**config.mk**
```make
export PLATFORM = asap7
export DESIGN_NAME = fu_cdb_tx_queue_flat
export DESIGN_NICKNAME = d
export VERILOG_FILES = /design/src/rtl/fu_cdb_tx_queue_pkg.sv /design/src/rtl/fu_cdb_tx_queue_if.sv /design/src/rtl/fu_cdb_tx_queue.sv /design/src/flat_wrapper.sv
export SDC_FILE = /design/constraint.sdc
export NUM_CORES = 1
export LEC_CHECK = 0
export ABC_CLOCK_PERIOD_IN_PS = 355
export CORE_MARGIN = 1
export CORE_UTILIZATION = 45
export CORNER = TC
export DETAILED_ROUTE_END_ITERATION = 8
export DONT_BUFFER_PORTS = 1
export GPL_TIMING_DRIVEN = 0
export MAX_ROUTING_LAYER = M5
export PLACE_DENSITY = 0.61
export SLEW_MARGIN = 20
export SYNTH_ARGS = -nofsm -noshare
export SYNTH_HDL_FRONTEND = slang
export SYNTH_SLANG_ARGS = --single-unit
```
**constraint.sdc**
```tcl
# times in ps, capacitances in fF
create_clock -name clock -period 355 [get_ports clock]
set_clock_uncertainty 15 [all_clocks]
set_input_delay 71 -clock clock [delete_from_list [all_inputs] [get_ports clock]]
set_output_delay 71 -clock clock [all_outputs]
set_load 2 [all_outputs]
```
**src/rtl/fu_cdb_tx_queue_pkg.sv**
```systemverilog
// Shared CDB packet definition used by the functional units, their transmit
// queues and the CDB arbiter.
package cdb_pkg;
  localparam int unsigned XLEN  = 32;
  localparam int unsigned PRF   = 64;
  localparam int unsigned ROB   = 32;
  localparam int unsigned PRF_W = $clog2(PRF);
  localparam int unsigned ROB_W = $clog2(ROB);

  typedef struct packed {
    logic [XLEN-1:0]  data;
    logic [PRF_W-1:0] prf_idx;
    logic [ROB_W-1:0] rob_idx;
    logic             direction;
    logic [XLEN-1:0]  target;
    logic             reg_write;
  } cdb_packet_t;
endpackage

```
**src/rtl/fu_cdb_tx_queue_if.sv**
```systemverilog
// Handshake bundle between a functional unit / CDB arbiter (master) and its
// transmit queue (slave).
interface fu_cdb_tx_queue_if
  import cdb_pkg::*;
#(
  parameter int unsigned DEPTH = 4
);
  logic                     enq_valid;
  logic [XLEN-1:0]          enq_Data;
  logic [PRF_W-1:0]         enq_PRF_idx;
  logic [ROB_W-1:0]         enq_ROB_idx;
  logic                     enq_direction;
  logic [XLEN-1:0]          enq_target;
  logic                     enq_reg_write;
  logic                     enq_ready;
  logic                     CDB_valid_out;
  logic [XLEN-1:0]          CDB_Data_out;
  logic [PRF_W-1:0]         CDB_PRF_idx_out;
  logic [ROB_W-1:0]         CDB_ROB_idx_out;
  logic                     CDB_direction_out;
  logic [XLEN-1:0]          CDB_target_out;
  logic                     CDB_reg_write_out;
  logic                     CDB_grant_in;
  logic [$clog2(DEPTH):0]   count;

  modport master (
    output enq_valid, enq_Data, enq_PRF_idx, enq_ROB_idx, enq_direction,
           enq_target, enq_reg_write, CDB_grant_in,
    input  enq_ready, CDB_valid_out, CDB_Data_out, CDB_PRF_idx_out,
           CDB_ROB_idx_out, CDB_direction_out, CDB_target_out,
           CDB_reg_write_out, count
  );

  modport slave (
    input  enq_valid, enq_Data, enq_PRF_idx, enq_ROB_idx, enq_direction,
           enq_target, enq_reg_write, CDB_grant_in,
    output enq_ready, CDB_valid_out, CDB_Data_out, CDB_PRF_idx_out,
           CDB_ROB_idx_out, CDB_direction_out, CDB_target_out,
           CDB_reg_write_out, count
  );
endinterface

```
**src/rtl/fu_cdb_tx_queue.sv**
```systemverilog
// Per-functional-unit CDB transmit FIFO: buffers completed results and offers
// the oldest one as a request lane to the CDB arbiter.
module fu_cdb_tx_queue
  import cdb_pkg::*;
#(
  parameter int unsigned DEPTH = 4
) (
  input logic              clock,
  input logic              reset,
  input logic              squash,
  fu_cdb_tx_queue_if.slave bus
);
  localparam int unsigned PTR_W = $clog2(DEPTH);
  localparam int unsigned CNT_W = PTR_W + 1;
  localparam logic [CNT_W-1:0] FULL_CNT = CNT_W'(DEPTH);
  localparam logic [CNT_W-1:0] EMPTY_CNT = {CNT_W{1'b0}};

  cdb_packet_t       mem_q [DEPTH-1:0];
  logic [PTR_W-1:0]  head_q, head_d;
  logic [PTR_W-1:0]  tail_q, tail_d;
  logic [CNT_W-1:0]  count_q, count_d;
  logic              enq_fire;
  logic              deq_fire;
  logic              head_valid;
  cdb_packet_t       enq_pkt;
  cdb_packet_t       head_pkt;

  // Ready depends only on registered occupancy, never on the grant.
  assign head_valid = (count_q != EMPTY_CNT);
  assign enq_fire   = bus.enq_valid && (count_q != FULL_CNT);
  assign deq_fire   = bus.CDB_grant_in && head_valid;

  assign enq_pkt = '{data:      bus.enq_Data,
                     prf_idx:   bus.enq_PRF_idx,
                     rob_idx:   bus.enq_ROB_idx,
                     direction: bus.enq_direction,
                     target:    bus.enq_target,
                     reg_write: bus.enq_reg_write};

  always_comb begin
    head_d  = head_q;
    tail_d  = tail_q;
    count_d = count_q;
    if (squash) begin
      head_d  = {PTR_W{1'b0}};
      tail_d  = {PTR_W{1'b0}};
      count_d = EMPTY_CNT;
    end else begin
      if (enq_fire) tail_d = tail_q + PTR_W'(1);
      else          tail_d = tail_q;
      if (deq_fire) head_d = head_q + PTR_W'(1);
      else          head_d = head_q;
      case ({enq_fire, deq_fire})
        2'b10:   count_d = count_q + CNT_W'(1);
        2'b01:   count_d = count_q - CNT_W'(1);
        default: count_d = count_q;
      endcase
    end
  end

  always_ff @(posedge clock) begin
    if (reset) begin
      head_q  <= {PTR_W{1'b0}};
      tail_q  <= {PTR_W{1'b0}};
      count_q <= EMPTY_CNT;
    end else begin
      head_q  <= head_d;
      tail_q  <= tail_d;
      count_q <= count_d;
    end
  end

  // Storage needs no reset: every read is gated by occupancy.
  always_ff @(posedge clock) begin
    if (enq_fire && !squash && !reset) begin
      mem_q[tail_q] <= enq_pkt;
    end
  end

  assign head_pkt = head_valid ? mem_q[head_q] : {$bits(cdb_packet_t){1'b0}};

  assign bus.enq_ready         = (count_q != FULL_CNT);
  assign bus.CDB_valid_out     = head_valid;
  assign bus.CDB_Data_out      = head_pkt.data;
  assign bus.CDB_PRF_idx_out   = head_pkt.prf_idx;
  assign bus.CDB_ROB_idx_out   = head_pkt.rob_idx;
  assign bus.CDB_direction_out = head_pkt.direction;
  assign bus.CDB_target_out    = head_pkt.target;
  assign bus.CDB_reg_write_out = head_pkt.reg_write;
  assign bus.count             = count_q;
endmodule

```
**src/flat_wrapper.sv**
```systemverilog
// flat-port wrapper written by rule: the top's interface ports become plain ports
module fu_cdb_tx_queue_flat import cdb_pkg::*;
#(
  parameter int unsigned DEPTH = 4
)
  (clock, reset, squash, bus_enq_valid, bus_enq_Data, bus_enq_PRF_idx, bus_enq_ROB_idx, bus_enq_direction, bus_enq_target, bus_enq_reg_write, bus_CDB_grant_in, bus_enq_ready, bus_CDB_valid_out, bus_CDB_Data_out, bus_CDB_PRF_idx_out, bus_CDB_ROB_idx_out, bus_CDB_direction_out, bus_CDB_target_out, bus_CDB_reg_write_out, bus_count);
  fu_cdb_tx_queue_if #(.DEPTH(DEPTH)) bus_i ();
  input logic clock;
  input logic reset;
  input logic squash;
  input wire logic [$bits(bus_i.enq_valid)-1:0] bus_enq_valid;
  input wire logic [$bits(bus_i.enq_Data)-1:0] bus_enq_Data;
  input wire logic [$bits(bus_i.enq_PRF_idx)-1:0] bus_enq_PRF_idx;
  input wire logic [$bits(bus_i.enq_ROB_idx)-1:0] bus_enq_ROB_idx;
  input wire logic [$bits(bus_i.enq_direction)-1:0] bus_enq_direction;
  input wire logic [$bits(bus_i.enq_target)-1:0] bus_enq_target;
  input wire logic [$bits(bus_i.enq_reg_write)-1:0] bus_enq_reg_write;
  input wire logic [$bits(bus_i.CDB_grant_in)-1:0] bus_CDB_grant_in;
  output wire logic [$bits(bus_i.enq_ready)-1:0] bus_enq_ready;
  output wire logic [$bits(bus_i.CDB_valid_out)-1:0] bus_CDB_valid_out;
  output wire logic [$bits(bus_i.CDB_Data_out)-1:0] bus_CDB_Data_out;
  output wire logic [$bits(bus_i.CDB_PRF_idx_out)-1:0] bus_CDB_PRF_idx_out;
  output wire logic [$bits(bus_i.CDB_ROB_idx_out)-1:0] bus_CDB_ROB_idx_out;
  output wire logic [$bits(bus_i.CDB_direction_out)-1:0] bus_CDB_direction_out;
  output wire logic [$bits(bus_i.CDB_target_out)-1:0] bus_CDB_target_out;
  output wire logic [$bits(bus_i.CDB_reg_write_out)-1:0] bus_CDB_reg_write_out;
  output wire logic [$bits(bus_i.count)-1:0] bus_count;
  assign bus_i.enq_valid = bus_enq_valid;
  assign bus_i.enq_Data = bus_enq_Data;
  assign bus_i.enq_PRF_idx = bus_enq_PRF_idx;
  assign bus_i.enq_ROB_idx = bus_enq_ROB_idx;
  assign bus_i.enq_direction = bus_enq_direction;
  assign bus_i.enq_target = bus_enq_target;
  assign bus_i.enq_reg_write = bus_enq_reg_write;
  assign bus_i.CDB_grant_in = bus_CDB_grant_in;
  assign bus_enq_ready = bus_i.enq_ready;
  assign bus_CDB_valid_out = bus_i.CDB_valid_out;
  assign bus_CDB_Data_out = bus_i.CDB_Data_out;
  assign bus_CDB_PRF_idx_out = bus_i.CDB_PRF_idx_out;
  assign bus_CDB_ROB_idx_out = bus_i.CDB_ROB_idx_out;
  assign bus_CDB_direction_out = bus_i.CDB_direction_out;
  assign bus_CDB_target_out = bus_i.CDB_target_out;
  assign bus_CDB_reg_write_out = bus_i.CDB_reg_write_out;
  assign bus_count = bus_i.count;
  fu_cdb_tx_queue #(.DEPTH(DEPTH)) u_core (.clock(clock), .reset(reset), .squash(squash), .bus(bus_i));
endmodule
```
**asap7_excerpts/config.mk**
```make
# Some lines of asap7/config.mk
# The design's config.mk overrides what is set with ?=.
export DONT_USE_CELLS          = *x1p*_ASAP7* *xp*_ASAP7*
export DONT_USE_CELLS          += SDF* ICG*
export MIN_ROUTING_LAYER       ?= M2
export MIN_CLK_ROUTING_LAYER   ?= M4
export MAX_ROUTING_LAYER       ?= M7
```
**asap7_excerpts/tech.lef**
```lef
# Some lines of asap7/lef/asap7_tech_1x_201209.lef
LAYER M1
  TYPE ROUTING ;
  DIRECTION VERTICAL ;
  PITCH 0.036 ;
  WIDTH 0.018 ;
END M1
LAYER M2
  TYPE ROUTING ;
  DIRECTION HORIZONTAL ;
  WIDTH 0.018 ;
  PITCH 0.045 0.036 ;
END M2
LAYER M3
  TYPE ROUTING ;
  DIRECTION VERTICAL ;
  PITCH 0.036 ;
  WIDTH 0.018 ;
END M3
LAYER M4
  TYPE ROUTING ;
  DIRECTION HORIZONTAL ;
  PITCH 0.048 ;
  WIDTH 0.024 ;
END M4
LAYER M5
  TYPE ROUTING ;
  DIRECTION VERTICAL ;
  PITCH 0.048 ;
  WIDTH 0.024 ;
END M5
LAYER M6
  TYPE ROUTING ;
  DIRECTION HORIZONTAL ;
  PITCH 0.064 ;
  WIDTH 0.032 ;
END M6
LAYER M7
  TYPE ROUTING ;
  DIRECTION VERTICAL ;
  PITCH 0.064 ;
  WIDTH 0.032 ;
  TYPE ROUTING ;
  DIRECTION VERTICAL ;
END M7
# Some lines of asap7/lef/asap7sc7p5t_28_R_1x_220121a.lef
SITE asap7sc7p5t
  CLASS CORE ;
  SIZE 0.054 BY 0.270 ;
END asap7sc7p5t
```
**asap7_excerpts/setRC.tcl**
```tcl
# Some lines of asap7/setRC.tcl
# kohm/um and fF/um, for estimates until the routed wires are extracted.
set_layer_rc -layer M2 -resistance 4.62311E-02 -capacitance 1.84542E-01
set_layer_rc -layer M3 -resistance 3.63251E-02 -capacitance 1.53955E-01
set_layer_rc -layer M4 -resistance 2.03083E-02 -capacitance 1.89434E-01
set_layer_rc -layer M5 -resistance 1.93005E-02 -capacitance 1.71593E-01
set_layer_rc -layer M6 -resistance 1.18619E-02 -capacitance 1.76146E-01
set_layer_rc -layer M7 -resistance 1.25311E-02 -capacitance 1.47030E-01
set_wire_rc -signal -resistance 3.23151E-02 -capacitance 1.73323E-01
set_wire_rc -clock -resistance 5.13971E-02 -capacitance 1.44549E-01
```
**asap7_excerpts/cells.lib**
```liberty
/* An excerpt, not the whole library; the values are those that the flow read. It holds, for a
   selection of cell families, the type with the most instances after synthesis (run 1). It also
   covers part of the worst setup path after synthesis (run 1). Some of that path's arcs have their
   delay table, with only the index points near the path's slews and loads. Of an arc's conditions,
   only those that set its delay on the path are kept. All files have the units and conditions of
   the first. Other cells, attributes and tables are omitted. */
/* asap7/lib/NLDM/asap7sc7p5t_AO_RVT_TT_nldm_211120.lib.gz */
library (asap7sc7p5t_AO_RVT_TT_nldm_211120) {
  delay_model : table_lookup;
  capacitive_load_unit (1,ff);
  leakage_power_unit : "1pW";
  time_unit : "1ps";
  voltage_unit : "1V";
  nom_temperature : 25;
  nom_voltage : 0.7;
  operating_conditions (PVT_0P7V_25C) {
    process : 1;
    temperature : 25;
    voltage : 0.7;
  }
  cell (AO21x1_ASAP7_75t_R) {
    area : 0.08748;
    leakage_power () {
      value : 121.333;
    }
    pin (Y) {
      direction : output;
      function : "(A1 * A2) + (B)";
      max_capacitance : 46.08;
    }
    pin (A1) {
      direction : input;
      capacitance : 0.556025;
    }
    pin (A2) {
      direction : input;
      capacitance : 0.57002;
    }
    pin (B) {
      direction : input;
      capacitance : 0.570737;
    }
  }
}
/* asap7/lib/NLDM/asap7sc7p5t_INVBUF_RVT_TT_nldm_220122.lib.gz */
library (asap7sc7p5t_INVBUF_RVT_TT_nldm_211120) {
  lu_table_template (delay_template_7x7_x1) {
    variable_1 : input_net_transition;
    variable_2 : total_output_net_capacitance;
  }
  cell (BUFx2_ASAP7_75t_R) {
    area : 0.0729;
    pin (Y) {
      direction : output;
      function : "A";
      max_capacitance : 92.16;
      timing () {
        related_pin : "A";
        timing_sense : positive_unate;
        timing_type : combinational;
        cell_rise (delay_template_7x7_x1) {
          index_1 ("20, 40, 80");
          index_2 ("5.76, 11.52");
          values ( \
            "31.5351, 43.0399", \
            "37.1229, 48.6769", \
            "44.615, 56.2311" \
          );
        }
      }
    }
    pin (A) {
      direction : input;
      capacitance : 0.534279;
    }
  }
  cell (BUFx3_ASAP7_75t_R) {
    area : 0.08748;
    pin (Y) {
      direction : output;
      function : "A";
      max_capacitance : 92.16;
      timing () {
        related_pin : "A";
        timing_sense : positive_unate;
        timing_type : combinational;
        cell_fall (delay_template_7x7_x1) {
          index_1 ("10, 20, 40");
          index_2 ("5.76, 11.52");
          values ( \
            "24.3236, 30.9962", \
            "27.9728, 34.4761", \
            "34.4179, 41.1153" \
          );
        }
      }
    }
    pin (A) {
      direction : input;
      capacitance : 0.62959;
    }
  }
  cell (INVx1_ASAP7_75t_R) {
    area : 0.04374;
    leakage_power () {
      value : 51.1588;
    }
    pin (Y) {
      direction : output;
      function : "!A";
      max_capacitance : 46.08;
    }
    pin (A) {
      direction : input;
      capacitance : 0.619928;
    }
  }
}
/* asap7/lib/NLDM/asap7sc7p5t_OA_RVT_TT_nldm_211120.lib.gz */
library (asap7sc7p5t_OA_RVT_TT_nldm_211120) {
  lu_table_template (delay_template_7x7_x1) {
    variable_1 : input_net_transition;
    variable_2 : total_output_net_capacitance;
  }
  cell (OA21x2_ASAP7_75t_R) {
    area : 0.10206;
    leakage_power () {
      value : 177.822;
    }
    pin (Y) {
      direction : output;
      function : "(A1 * B) + (A2 * B)";
      max_capacitance : 92.16;
      timing () {
        related_pin : "B";
        timing_sense : positive_unate;
        timing_type : combinational;
        when : "(A1 * !A2)";
        cell_rise (delay_template_7x7_x1) {
          index_1 ("20, 40");
          index_2 ("1.44, 2.88");
          values ( \
            "25.2324, 28.9025", \
            "29.2952, 33.0099" \
          );
        }
      }
    }
    pin (A1) {
      direction : input;
      capacitance : 0.554684;
    }
    pin (A2) {
      direction : input;
      capacitance : 0.584891;
    }
    pin (B) {
      direction : input;
      capacitance : 0.572654;
    }
  }
}
/* asap7/lib/NLDM/asap7sc7p5t_SEQ_RVT_TT_nldm_220123.lib */
library (asap7sc7p5t_SEQ_RVT_TT_nldm_220123) {
  lu_table_template (delay_template_7x7) {
    variable_1 : input_net_transition;
    variable_2 : total_output_net_capacitance;
  }
  cell (DFFHQNx1_ASAP7_75t_R) {
    area : 0.2916;
    leakage_power () {
      value : 229.737;
    }
    pin (QN) {
      direction : output;
      function : "IQN";
      max_capacitance : 46.08;
      timing () {
        related_pin : "CLK";
        timing_sense : non_unate;
        timing_type : rising_edge;
        cell_fall (delay_template_7x7) {
          index_1 ("5, 10");
          index_2 ("0.72, 1.44, 2.88");
          values ( \
            "45.3965, 50.6291, 58.9449", \
            "47.1353, 52.3665, 60.6831" \
          );
        }
      }
    }
    pin (CLK) {
      direction : input;
      capacitance : 0.474736;
    }
    pin (D) {
      direction : input;
      capacitance : 0.558822;
    }
    ff (IQN,IQNN) {
      clocked_on : "CLK";
      next_state : "!D";
    }
  }
}
/* asap7/lib/NLDM/asap7sc7p5t_SIMPLE_RVT_TT_nldm_211120.lib.gz */
library (asap7sc7p5t_SIMPLE_RVT_TT_nldm_211120) {
  lu_table_template (delay_template_7x7_x1) {
    variable_1 : input_net_transition;
    variable_2 : total_output_net_capacitance;
  }
  cell (NAND2x1_ASAP7_75t_R) {
    area : 0.08748;
    leakage_power () {
      value : 91.2355;
    }
    pin (Y) {
      direction : output;
      function : "(!A) + (!B)";
      max_capacitance : 46.08;
    }
    pin (A) {
      direction : input;
      capacitance : 0.990183;
    }
    pin (B) {
      direction : input;
      capacitance : 0.990331;
    }
  }
  cell (NAND3x1_ASAP7_75t_R) {
    area : 0.16038;
    pin (Y) {
      direction : output;
      function : "(!A) + (!B) + (!C)";
      max_capacitance : 46.08;
      timing () {
        related_pin : "A";
        timing_sense : negative_unate;
        timing_type : combinational;
        cell_rise (delay_template_7x7_x1) {
          index_1 ("20, 40");
          index_2 ("2.88, 5.76, 11.52");
          values ( \
            "23.9237, 35.6687, 58.6012", \
            "31.2752, 42.906, 65.9822" \
          );
        }
      }
    }
    pin (A) {
      direction : input;
      capacitance : 1.29358;
    }
    pin (B) {
      direction : input;
      capacitance : 1.26033;
    }
    pin (C) {
      direction : input;
      capacitance : 1.208;
    }
  }
}
```
* Yosys cells after proc, flatten, opt, wreduce, memory -nomap -nowiden
Memory sizes are Yosys's and may differ from the RTL's. A register that Yosys moved wholly into a read port is not among the register bits. Cells that the tools add are included. W data, S select, Z words.
Word-level totals: memories 1, register bits after elaboration 7, bits of input ports 82, RAM bits 308, logic and storage cells 26, output and inout bits 82
Memories:
- u_core.mem_q | depth 4, bits a word 77, read ports 1, clocked after Yosys merged registers in 1, write ports 1, RTL line fu_cdb_tx_queue.sv:18 | cdb_packet_t mem_q [DEPTH-1:0];
Operators by class: $add $sub $neg 4, multiplexer cells 6, eq/ne operators 3, reductions and logical operators 9
Operators with widths (count):
- $mux W77 | 1
- $pmux W3 S2 | 1
- $add A2 B1 Y2 const B | 2
- $logic_and A1 B1 Y1 | 4
- $mux W2 | 2
- $add A3 B1 Y3 const B | 1
- $ne A3 B3 Y1 const B | 1
- $reduce_bool A3 Y1 | 1
- $sub A3 B1 Y3 const B | 1
- $eq A2 B1 Y1 const B | 1
- $eq A2 B2 Y1 const B | 1
- $logic_not A1 Y1 | 2
- $mux W1 | 2
- $reduce_bool A2 Y1 | 1
- $reduce_or A2 Y1 | 1

* Longest topological paths before layout
Gate-level depths: netlist (run 1).
depth after elaboration 6, depth in mapped cells 8

* Worst setup path before layout (run 1)
OpenSTA, ideal clock, no wires.
path kind register -> output, start point reg u_core.count_q[2], in the netlist u_core.bus.count[2], end point out bus_CDB_Data_out[22], stages on the path, launching flop included 6, required time 269.0 ps, data arrival time 217.1 ps, slack 51.9 ps, path through DFFHQNx1 -> BUFx3 -> NAND3x1 -> BUFx2 -> BUFx2 -> OA21x2
On the way: cells in the longest elaborated chain, start to end 2
Ends and longest elaborated chain:
- from (decl) | RTL line fu_cdb_tx_queue.sv:21 | logic [CNT_W-1:0] count_q, count_d;
- from (signal assigned) | RTL line fu_cdb_tx_queue.sv:69 | count_q <= count_d;
- $reduce_bool A3 Y1 | RTL line fu_cdb_tx_queue.sv:29 | assign head_valid = (count_q != EMPTY_CNT);
- net bus_CDB_valid_out | RTL line flat_wrapper.sv:20 | output wire logic [$bits(bus_i.CDB_valid_out)-1:0] bus_CDB_valid_out;
- $mux W77 | RTL line fu_cdb_tx_queue.sv:80 | assign head_pkt = head_valid ? mem_q[head_q] : {$bits(cdb_packet_t){1'b0}};
- to (decl) | RTL line flat_wrapper.sv:21 | output wire logic [$bits(bus_i.CDB_Data_out)-1:0] bus_CDB_Data_out;
The timed path passes the listed nets, and every way through them passes these cells.

* Cells and area after synthesis (run 1), for the excerpt's cell types
Cells by type:
- DFFHQNx1 | count 317, area of all instances 92.437 um2
- INVx1 | count 239, area of all instances 10.454 um2
- AO21x1 | count 222, area of all instances 19.421 um2
- NAND2x1 | count 159, area of all instances 13.909 um2
- OA21x2 | count 158, area of all instances 16.125 um2
- BUFx2 | count 134, area of all instances 9.769 um2
- BUFx3 | count 6, area of all instances 0.525 um2
- NAND3x1 | count 1, area of all instances 0.160 um2
- types not in the excerpt (20) | count 542, area of all instances 61.863 um2
- total | count 1778, area of all instances 224.663 um2

* Cell delays on the worst setup path before layout (run 1)
OpenSTA, ideal clock, no wires.
Start of the path: path kind register -> output, launch clock arrival 0.0 ps
Arcs:
- DFFHQNx1 | arc CLK to QN, edges rise to fall, slew at the input 0.0 ps, load 1.12 fF, cell delay 46.5 ps, output arrival 46.5 ps
- BUFx3 | arc A to Y, edges fall to fall, slew at the input 22.2 ps, load 7.29 fF, cell delay 30.4 ps, output arrival 77.0 ps
- NAND3x1 | arc A to Y, edges fall to rise, slew at the input 21.0 ps, load 4.84 fF, cell delay 32.3 ps, output arrival 109.2 ps
- BUFx2 | arc A to Y, edges rise to rise, slew at the input 55.3 ps, load 6.08 fF, cell delay 40.6 ps, output arrival 149.9 ps
- BUFx2 | arc A to Y, edges rise to rise, slew at the input 31.2 ps, load 7.15 fF, cell delay 37.4 ps, output arrival 187.3 ps
- OA21x2 | arc B to Y, edges rise to rise, slew at the input 35.2 ps, load 2.00 fF, cell delay 29.8 ps, output arrival 217.1 ps
At the end point: data arrival time 217.1 ps, required time 269.0 ps, slack 51.9 ps

==> results of run 1 <==
power breakdown:
part	internal, W	leakage, nW	switching (W)
Sequential	0.00132	70.9	0.000112
Combinational	0.000339	166	0.000242
Clock	0.000437	11.7	0.000384
kinds of logic (layout without fill, tap and decap cells):
kind of cell / after synthesis / after routing / synth area share, %
xor gates and xnor gates: 2 / 2 / 0.1428
DFF: 317 / 317 / 41.14
and+or+nand+nor: 336 / 336 / 14.30
buffers and inverters: 418 / 686 / 11.77
AOI/OAI and AO/OA: 705 / 705 / 32.65
flip-flops by register name, summed over array words and instances, names as in the netlist, named ones only:
signal,flops
u_core.bus.count,3
u_core.mem_q,308
u_core.tail_q,2
u_core.head_q,2
worst paths after layout:
kind / start / endpoint / slack (ps)
worst max-delay path: flip-flop / bus_CDB_target_out[23] / -43
worst min-delay path: bus_enq_target[19] / u_core.mem_q[3][20] / 6
worst max register to register: u_core.tail_q[0] / u_core.mem_q[1][72] / 54
worst min register to register: u_core.mem_q[0][49] / u_core.mem_q[0][49] / 39
layer usage:
layer	up-vias	routed length, microns	part of all wire (%)
M5	0	127	2.1
M4	125	613	10
M3	1040	2814	47
M6	0	0	0
M7	-	0	0
M1	6620	-	-
M2	9510	2408	40
area by class of cell:
type                            instances  area [sq um]
Multi-Input combinational cell       1043         105.9
Fill cell                            2704         237.0
Buffer                                179         17.92
Clock buffer                           31         7.450
Timing Repair Buffer                  235         17.28
Inverter                              239         10.48
Clock inverter                          2        0.4666
Tap cell                              164         4.782
Sequential cell                       317         92.45
cells in the final DEF, fill, tap and decap left out, drive strengths merged:
cell type  synthesis  final
AO32               1      1
XNOR2              2      2
OA211            156    156
DFFHQN           317    317
AOI22              1      1
OAI21              1      1
AND2               7      7
NAND3              1      1
OR4               77     77
NAND2            160    160
OA21             158    158
OR2                3      3
OR3                4      4
AND3               6      6
CKINVDC            0      1
BUF              179    445
INV              239    240
AND4              77     77
NOR2               1      1
AO21             231    231
AOI21            157    157
repair_timing:
action	4_1_cts	5_1_grt
pin swaps	1	1
gates resized for setup	72	24
hold buffers	231	0
hold endpoints to repair	310	0
setup buffers	3	0
cloned	0	1
endpoints found under the setup margin	78	78
stage by stage:
step,utilization [%],cells,setup TNS [ps]
2_1_floorplan,-,1778,0
3_3_place_gp,46.47,1942,-335.9
3_5_place_dp,46.47,1942,-426.4
4_1_cts,51.87,2209,-3353
5_1_grt,52.00,2210,-3782
6_report,52.00,2210,-3066
worst max-delay path, cell delays in order (launching register included):
cell and delay (ps):
DFFHQNx2 67, BUFx3 27, BUFx3 24, BUFx3 28
OA211x2 43, OA21x2 29
==> impl_metrics.csv, run 1 <==
group,metric,value,unit
grt,grt_pass1_vias,15500,
critical_path,path_max_fanout,10,
clocking,clock_sinks,317,
yosys,synth-main-ff-cell,"DFFHQNx1",
layout,areaGrowthSynthToFinish,14.28,%
timing,finalSetupViolations,77,
timing,finalMaxSlewViolations,0,
yosys,async_reset_ff_share,0,%
yosys,syn-num-nets,1860,
yosys,ys_ff_latch,317,
critical_path,worstPathRequired,269,ps
grt,grt_first_pass_wirelength,8819,microns
timing,min_period,398.2,ps
placement,hpwl,4070,microns
detailed_routing,drt_iter0_drc,335,
yosys,synth_top_area_share,41.14,%
detailed_routing,ant_nets,0,
placement,routabilityCongestion,0.6097,
floorplanning,start_util,45.50,%
placement,placedInstanceArea,229.4,sq um
critical_path,worstSetupStartpointType,"flip-flop",
yosys,synth_commonest_cells,"DFFHQNx1 (317), INVx1 (239), AO21x1 (222), NAND2x1 (159), OA21x2 (158)",
clocking,max-clock-path-buffers,3,
yosys,synth.area.top_cells,"DFFHQNx1 (41%), AO21x1 (8.6%), AOI21x1 (8.2%)",
grt,busiest_layer,"M2",
floorplanning,die_y,24.34,microns
flow_run,cap_violations,0,
critical_path,arrival,312,ps
power_and_ir_drop,p_leak,248.3,nW
timing,worstMarginPinSlew,71.65,ps
grt,grt_max_degree,23,
clocking,clk-insertion-delay-late,91,ps
grt,grtUsagem2,29.03,%
timing,rsz0062_at_grt,"true",
detailed_routing,vias,17300,
grt,grt_util_m3,23.96,%
floorplanning,fp.dieW,24.34,microns
grt,grt_use_m4,3.211,%
detailed_routing,post_drt_via_cell_ratio,7.826,
clocking,htreeDepth,1,
critical_path,end_kind,"primary output",
timing,hold_violations,0,
detailed_routing,wl_per_cell,2.698,microns
layout,post-route-cell-area,256.8,sq um
yosys,synth_cell_types,28,
detailed_routing,route.detailed.drc,0,
power_and_ir_drop,peakVddDrop,4.356,mV
clocking,cts.clk_slew.worst_paths,18,ps
yosys,syn_inst,1778,
floorplanning,dieArea,592.6,sq um
power_and_ir_drop,finalPower,0.002832,W
floorplanning,coreArea,493.8,sq um
outcome,status,"finished, violations left",
grt,grt_usage,15.51,%
critical_path,reg2reg_depth,8,
worst_hold_path,hold_class,"input pin to flip-flop",
yosys,synth.most_common_cell,"DFFHQNx1",
power_and_ir_drop,p_per_area,11030,nW/um^2
timing,whs,5.602,ps
timing,min_period_over_period,112.2,%
floorplanning,io_pins,164,
layout,drive_gt1_share,38.47,%
placement,dpl_worst_slack,-18.07,ps
yosys,syn_area,224.7,sq um
timing,fmax,2511,MHz
yosys,syn_avg_cell_area,0.1264,sq um
grt,overflow,0,
outcome,violations,"negative setup slack",
placement,io_buffers,0,
floorplanning,rows,82,
clocking,cts_tree,"built",
clocking,cts_root_buf,"BUFx8",
yosys,seq_area_frac_synth,41.14,%
layout,final_nets,2116,
layout,diodes,0,
yosys,yosysWarnings,1,
worst_hold_path,hold_depth,3,
detailed_routing,wl,5963,microns
timing,layout_setup_ws,-43.19,ps
critical_path,path_class,"flip-flop to primary output",
timing,slew_headroom,77.61,%
yosys,synth_top_cell_by_area,"DFFHQNx1",
detailed_routing,drtPass1Iterations,4,
clocking,cts-buffers-inserted,19,
(Power assumes the default switching activity.)
==> run 2, diff against run 1 <==
--- a/config.mk
+++ b/config.mk
@@ -9,6 +9,7 @@
 export CORE_MARGIN = 1
 export CORE_UTILIZATION = 45
 export CORNER = TC
+export CTS_BUF_LIST = BUFx16f_ASAP7_75t_R
 export DETAILED_ROUTE_END_ITERATION = 8
 export DONT_BUFFER_PORTS = 1
 export GPL_TIMING_DRIVEN = 0
==> impl_metrics.csv, run 2 (synthesis gave the netlist of run 1 again) <==
group,metric,value,unit
placement,placedInstanceArea,229.4,sq um
worst_hold_path,hold_end,"u_core.mem_q[3][4]",
layout,top_register,"u_core.mem_q",
floorplanning,rows,82,
floorplanning,dieArea,592.6,sq um
critical_path,path_class,"flip-flop to primary output",
critical_path,path_buf_inv,3,
critical_path,path_common_cell,"BUFx6f",
detailed_routing,post_drt_via_cell_ratio,8.224,
detailed_routing,route.detailed.drc,0,
critical_path,reg2reg_setup_slack,56,ps
placement,io_buffers,0,
power_and_ir_drop,peakVddDrop,4.278,mV
layout,layout_commonest_cell,"DFFHQNx1",
floorplanning,coreArea,493.8,sq um
critical_path,reg2reg_depth,7,
critical_path,path_max_fanout,10,
power_and_ir_drop,p_per_area,11140,nW/um^2
critical_path,worstSetupStartpointType,"flip-flop",
floorplanning,start_util,45.50,%
layout,post-route-cell-area,244.6,sq um
clocking,cts-buffers-inserted,19,
timing,finalMaxSlewViolations,0,
timing,whs,5.069,ps
outcome,status,"finished, violations left",
grt,grt_usage,16.04,%
critical_path,critPathTopFamily,"buffers and inverters",
placement,hpwl,4070,microns
timing,fmax,2611,MHz
flow_run,cap_violations,0,
clocking,cts_root_buf,"BUFx16f",
grt,grt_max_degree,23,
layout,diodes,0,
power_and_ir_drop,p_leak,233.4,nW
timing,layout_setup_ws,-27.97,ps
power_and_ir_drop,p_int,0.001997,W
floorplanning,fp.dieW,24.34,microns
critical_path,worstPathRequired,269,ps
detailed_routing,wl,6197,microns
power_and_ir_drop,switching_share,26.69,%
grt,overflow,0,
outcome,violations,"negative setup slack",
detailed_routing,drt_iter0_drc,314,
floorplanning,io_pins,164,
grt,grt_pass1_vias,14690,
timing,slew_headroom,76.85,%
detailed_routing,drtPass1Iterations,4,
timing,rsz0062_at_grt,"true",
power_and_ir_drop,clock_power_share,28.4,%
timing,fin_tns_setup,-1950,ps
layout,most-common-layout-cells,"DFFHQNx1 (316), INVx1 (241), AO21x1 (222), BUFx2 (167), NAND2x1 (159)",
critical_path,slowest_delay,57,ps
detailed_routing,vias,16910,
worst_hold_path,hold_class,"input pin to flip-flop",
floorplanning,die_y,24.34,microns
power_and_ir_drop,power_frac_seq,52.6,%
detailed_routing,ant_nets,0,
detailed_routing,wl_per_cell,3.014,microns
critical_path,critPathSlowestCell,"DFFHQNx1",
layout,final_nets,1962,
timing,min_period_over_period,107.9,%
clocking,max-clock-path-buffers,3,
layout,largest_reg_flops,308,
critical_path,r2r-end,"u_core.mem_q[0][34]",
timing,finalSetupViolations,77,
placement,routabilityCongestion,0.6097,
critical_path,path_cells,"BUFx6f, BUFx6f, BUFx4f, OA211x2, OA21x2",
grt,grt_first_pass_wirelength,8955,microns
worst_hold_path,hp-start,"bus_enq_target[3]",
power_and_ir_drop,p_sw,0.0007269,W
layout,drive_gt1_share,33.30,%
critical_path,reg2reg_from,"u_core.bus.count[0]",
layout,areaGrowthSynthToFinish,8.852,%
timing,hold_violations,0,
timing,worstMarginPinSlew,74.09,ps
worst_hold_path,hold_depth,2,
clocking,cts_tree,"built",
timing,min_period,383.0,ps
power_and_ir_drop,comb_power_share,19.1,%
clocking,clock_sinks,317,
critical_path,end_kind,"primary output",
clocking,cts.clk_slew.worst_paths,25,ps
clocking,htreeDepth,1,
critical_path,arrival,297,ps
clocking,clk-insertion-delay-late,75,ps
-- run 2: cell type report --
| type | instances | area [sq um] |
|---|---|---|
| clock inverter | 14 | 1.123 |
| multi-input combinational | 1043 | 105.9 |
| sequential | 317 | 92.45 |
| buffer | 179 | 17.69 |
| clock buffer | 19 | 6.094 |
| fill | 2667 | 249.2 |
| timing repair buffer | 81 | 6.007 |
| tap | 164 | 4.782 |
| inverter | 239 | 10.48 |
-- run 2: power groups by stage --
stage	Combinational (W)	Clock [W]	Sequential, W
final	0.000520	0.000773	0.00143
after global routing	0.000546	0.000807	0.00144
after CTS	0.000518	0.000778	0.00143
after detailed placement	0.000488	0	0.00147
after global placement	0.000483	0	0.00147
after floorplan	0.000442	0	0.00146
-- run 2: worst max path at each step --
stage | startpoint | end | slack, ps | cells after the start
CTS | flip-flop | bus_CDB_Data_out[22] | -29 | 5
detailed placement | flip-flop | bus_CDB_Data_out[15] | -18 | 5
floorplan | u_core.bus.count[2] | bus_CDB_Data_out[22] | 52 | 5
global route | flip-flop | bus_CDB_Data_out[22] | -36 | 5
finish | flip-flop | bus_CDB_Data_out[1] | -28 | 5
global placement | flip-flop | bus_CDB_Data_out[15] | -13 | 5
-- run 2: timing repair --
action / 4_1_cts / 5_1_grt
setup buffers: 3 / 0
setup endpoints to repair: 78 / 78
hold endpoints to repair: 229 / 1
cloned: 0 / 0
hold buffers: 77 / 1
resized for setup: 72 / 14
pin swaps: 1 / 0
-- run 2: metrics by stage --
step | total power, W | worst slack [ps] | std cells | util [%]
final | 0.002724 | -27.97 | 2056 | 49.53
after global routing | 0.002792 | -36.22 | 2056 | 49.53
after CTS | 0.002729 | -29.14 | 2055 | 49.45
after detailed placement | 0.001955 | -18.07 | 1942 | 46.47
after global placement | 0.001949 | -13.40 | 1942 | 46.47
after floorplan | 0.001900 | 51.93 | 1778 | -
-- run 2: layer usage --
metal  share of wire (%)  track usage [%]  vias up  wire length (microns)
M1                     -                -     6312                      -
M2                    40            30.15     9382                   2481
M3                    46            24.19     1092                   2863
M4                    11            3.782      122                    694
M5                   2.5            1.960        0                    158
M6                     0                -        0                      0
M7                     0                -        -                      0
-- run 2: worst reg2reg max path, stage delays in order (launching register included) --
cell	delay, ps
DFFHQNx1	53
BUFx6f	27
NAND2x2	19
OAI21x1	31
OR3x1	59
BUFx6f	36
BUFx6f	28
AO21x2	26
==> run 3, diff against run 2 <==
--- a/config.mk
+++ b/config.mk
@@ -13,8 +13,8 @@
 export DETAILED_ROUTE_END_ITERATION = 8
 export DONT_BUFFER_PORTS = 1
 export GPL_TIMING_DRIVEN = 0
-export MAX_ROUTING_LAYER = M5
 export PLACE_DENSITY = 0.61
+export REMOVE_ABC_BUFFERS = 1
 export SLEW_MARGIN = 20
 export SYNTH_ARGS = -nofsm -noshare
 export SYNTH_HDL_FRONTEND = slang
==> impl_metrics.csv, run 3 (synthesis gave the netlist of run 1 again) <==
group,metric,value,unit
outcome,status,"finished, violations left",
outcome,violations,"negative setup slack",
layout,fin_util,52.83,%
critical_path,reg2reg_setup_slack,15,ps
power_and_ir_drop,finalPower,0.002829,W
detailed_routing,vias,16900,
timing,whs,2.421,ps
timing,slew_headroom,49.52,%
critical_path,critPathTopFamily,"buffers and inverters",
timing,finalSetupViolations,77,
grt,grt_usage,12.13,%
detailed_routing,route.detailed.drc,0,
critical_path,reg2reg_depth,6,
critical_path,end_kind,"primary output",
critical_path,arrival,314,ps
placement,routabilityCongestion,0.5144,
worst_hold_path,hold_depth,2,
floorplanning,io_pins,164,
critical_path,path_buf_inv,4,
timing,worstMarginPinSlew,161.6,ps
worst_hold_path,hp-start,"bus_enq_target[21]",
layout,final_nets,1932,
clocking,cts_tree,"built",
floorplanning,dieArea,592.6,sq um
timing,min_period_over_period,112.6,%
grt,grt_pass1_vias,14850,
timing,min_period,399.6,ps
floorplanning,fp.dieW,24.34,microns
layout,layout_commonest_cell,"DFFHQNx1",
critical_path,worstPathRequired,269,ps
critical_path,worstSetupStartpointType,"flip-flop",
flow_run,cap_violations,0,
detailed_routing,ant_nets,0,
floorplanning,rows,82,
placement,dpl_worst_slack,-129.0,ps
power_and_ir_drop,p_per_area,10850,nW/um^2
detailed_routing,m4_length,664,microns
layout,diodes,0,
detailed_routing,drt_iter0_drc,339,
power_and_ir_drop,p_leak,280.7,nW
timing,layout_setup_ws,-44.62,ps
detailed_routing,wl_per_cell,3.012,microns
layout,drive_gt1_share,35.34,%
detailed_routing,highest_layer,"M5",
clocking,htreeDepth,1,
detailed_routing,wl,6102,microns
placement,hpwl,3338,microns
clocking,max-clock-path-buffers,3,
clocking,clk-insertion-delay-late,72,ps
detailed_routing,post_drt_via_cell_ratio,8.343,
floorplanning,coreArea,493.8,sq um
grt,grt_max_degree,78,
layout,areaGrowthSynthToFinish,16.12,%
critical_path,reg2reg_from,"u_core.tail_q[1]",
layout,most-common-layout-cells,"DFFHQNx1 (311), INVx1 (237), AO21x1 (222), OA21x2 (158), AOI21x1 (157)",
placement,io_buffers,0,
grt,overflow,0,
placement,dp_cells,1831,
worst_hold_path,hold_class,"input pin to flip-flop",
floorplanning,die_y,24.34,microns
critical_path,slowest_delay,77,ps
critical_path,path_cells,"BUFx16f, BUFx12f, BUFx12f, BUFx16f, NAND2x2, OA211x2, OA21x2",
clocking,cts_root_buf,"BUFx16f",
power_and_ir_drop,peakVddDrop,5.122,mV
floorplanning,start_util,45.50,%
clocking,cts.clk_slew.worst_paths,24,ps
timing,hold_violations,0,
timing,finalMaxSlewViolations,0,
clocking,cts-buffers-inserted,19,
detailed_routing,drt-m2-wl,2393,microns
layout,fin_cells,2026,
grt,grt_first_pass_wirelength,8936,microns
layout,top_register,"u_core.mem_q",
critical_path,path_class,"flip-flop to primary output",
clocking,clock_sinks,317,
worst_hold_path,hold_end,"u_core.mem_q[1][22]",
detailed_routing,dr_wl_m3,2893,microns
detailed_routing,drtPass1Iterations,4,
critical_path,critPathSlowestCell,"DFFHQNx3",
critical_path,r2r-end,"u_core.mem_q[3][29]",
timing,rsz0062_at_grt,"true",
layout,largest_reg_flops,308,
critical_path,path_max_fanout,8,
timing,fmax,2502,MHz
-- run 3: cell count changes in the layout (fill, tap and decap cells not counted), moves of 4 or more --
| cell | previous run | this run |
|---|---|---|
| AND2x6 | 0 | 4 |
| BUFx10 | 0 | 4 |
| BUFx12 | 0 | 5 |
| BUFx12f | 2 | 35 |
| BUFx16f | 19 | 44 |
| BUFx2 | 167 | 82 |
| BUFx4f | 19 | 3 |
| DFFHQNx1 | 316 | 311 |
| INVx1 | 241 | 237 |
| NAND2x1 | 159 | 111 |
| NAND2x2 | 1 | 49 |
-- run 3: metrics by stage --
step           area (sq um)  setup TNS (ps)
2_1_floorplan         208.7         -189542
3_3_place_gp          213.5         -282183
3_5_place_dp          229.6          -18641
4_1_cts               258.4           -2952
5_1_grt               260.9           -3714
6_report              260.9           -2838
-- run 3: how the worst max path moves through the flow --
stage                     start                     end  slack, ps  depth (start not counted)
6_report              flip-flop  bus_CDB_PRF_idx_out[1]        -45                          7
5_1_grt               flip-flop  bus_CDB_PRF_idx_out[3]        -56                          7
4_1_cts               flip-flop  bus_CDB_PRF_idx_out[3]        -45                          7
3_5_place_dp   u_core.tail_q[1]     u_core.mem_q[3][30]       -129                          6
3_3_place_gp          flip-flop   bus_CDB_target_out[6]      -1182                          2
2_1_floorplan         flip-flop     bus_CDB_Data_out[0]       -923                          2
-- run 3: routing by layer --
layer,vias up,track usage [%]
M7,-,0
M6,0,0
M5,0,1.693
M4,126,3.027
M3,1134,24.47
M2,9386,29.80
M1,6256,-
-- run 3: timing repair --
item,in CTS,in global routing
cloned,34,0
setup endpoints to repair,321,191
hold buffers,79,3
hold endpoints to repair,228,3
setup buffers,39,12
resized for setup,126,38
pin swaps,63,50
-- run 3: cell type report --
cell class / instances / area, sq um
Timing Repair inverter: 1 / 0.1166
Tap cell: 164 / 4.782
Clock inverter: 11 / 1.239
Inverter: 239 / 10.86
Sequential cell: 317 / 92.57
Fill cell: 2459 / 232.9
Timing Repair Buffer: 226 / 34.90
Multi-Input combinational cell: 1046 / 109.4
Clock buffer: 22 / 7.057
-- run 3: worst register-to-register path, stage by stage, from the launching register on --
cell and delay [ps]:
DFFHQNx3 79, INVx2 27, AND2x6 41, BUFx16f 34
BUFx24 34, AND2x6 55, AO21x1 39
-- run 3: where the power goes --
group	total [W]	leakage, nW	internal, W	switching (W)
registers	0.00144	71.3	0.00132	0.000126
logic	0.000545	197	0.000324	0.000220
clock network	0.000840	12.1	0.000439	0.000401
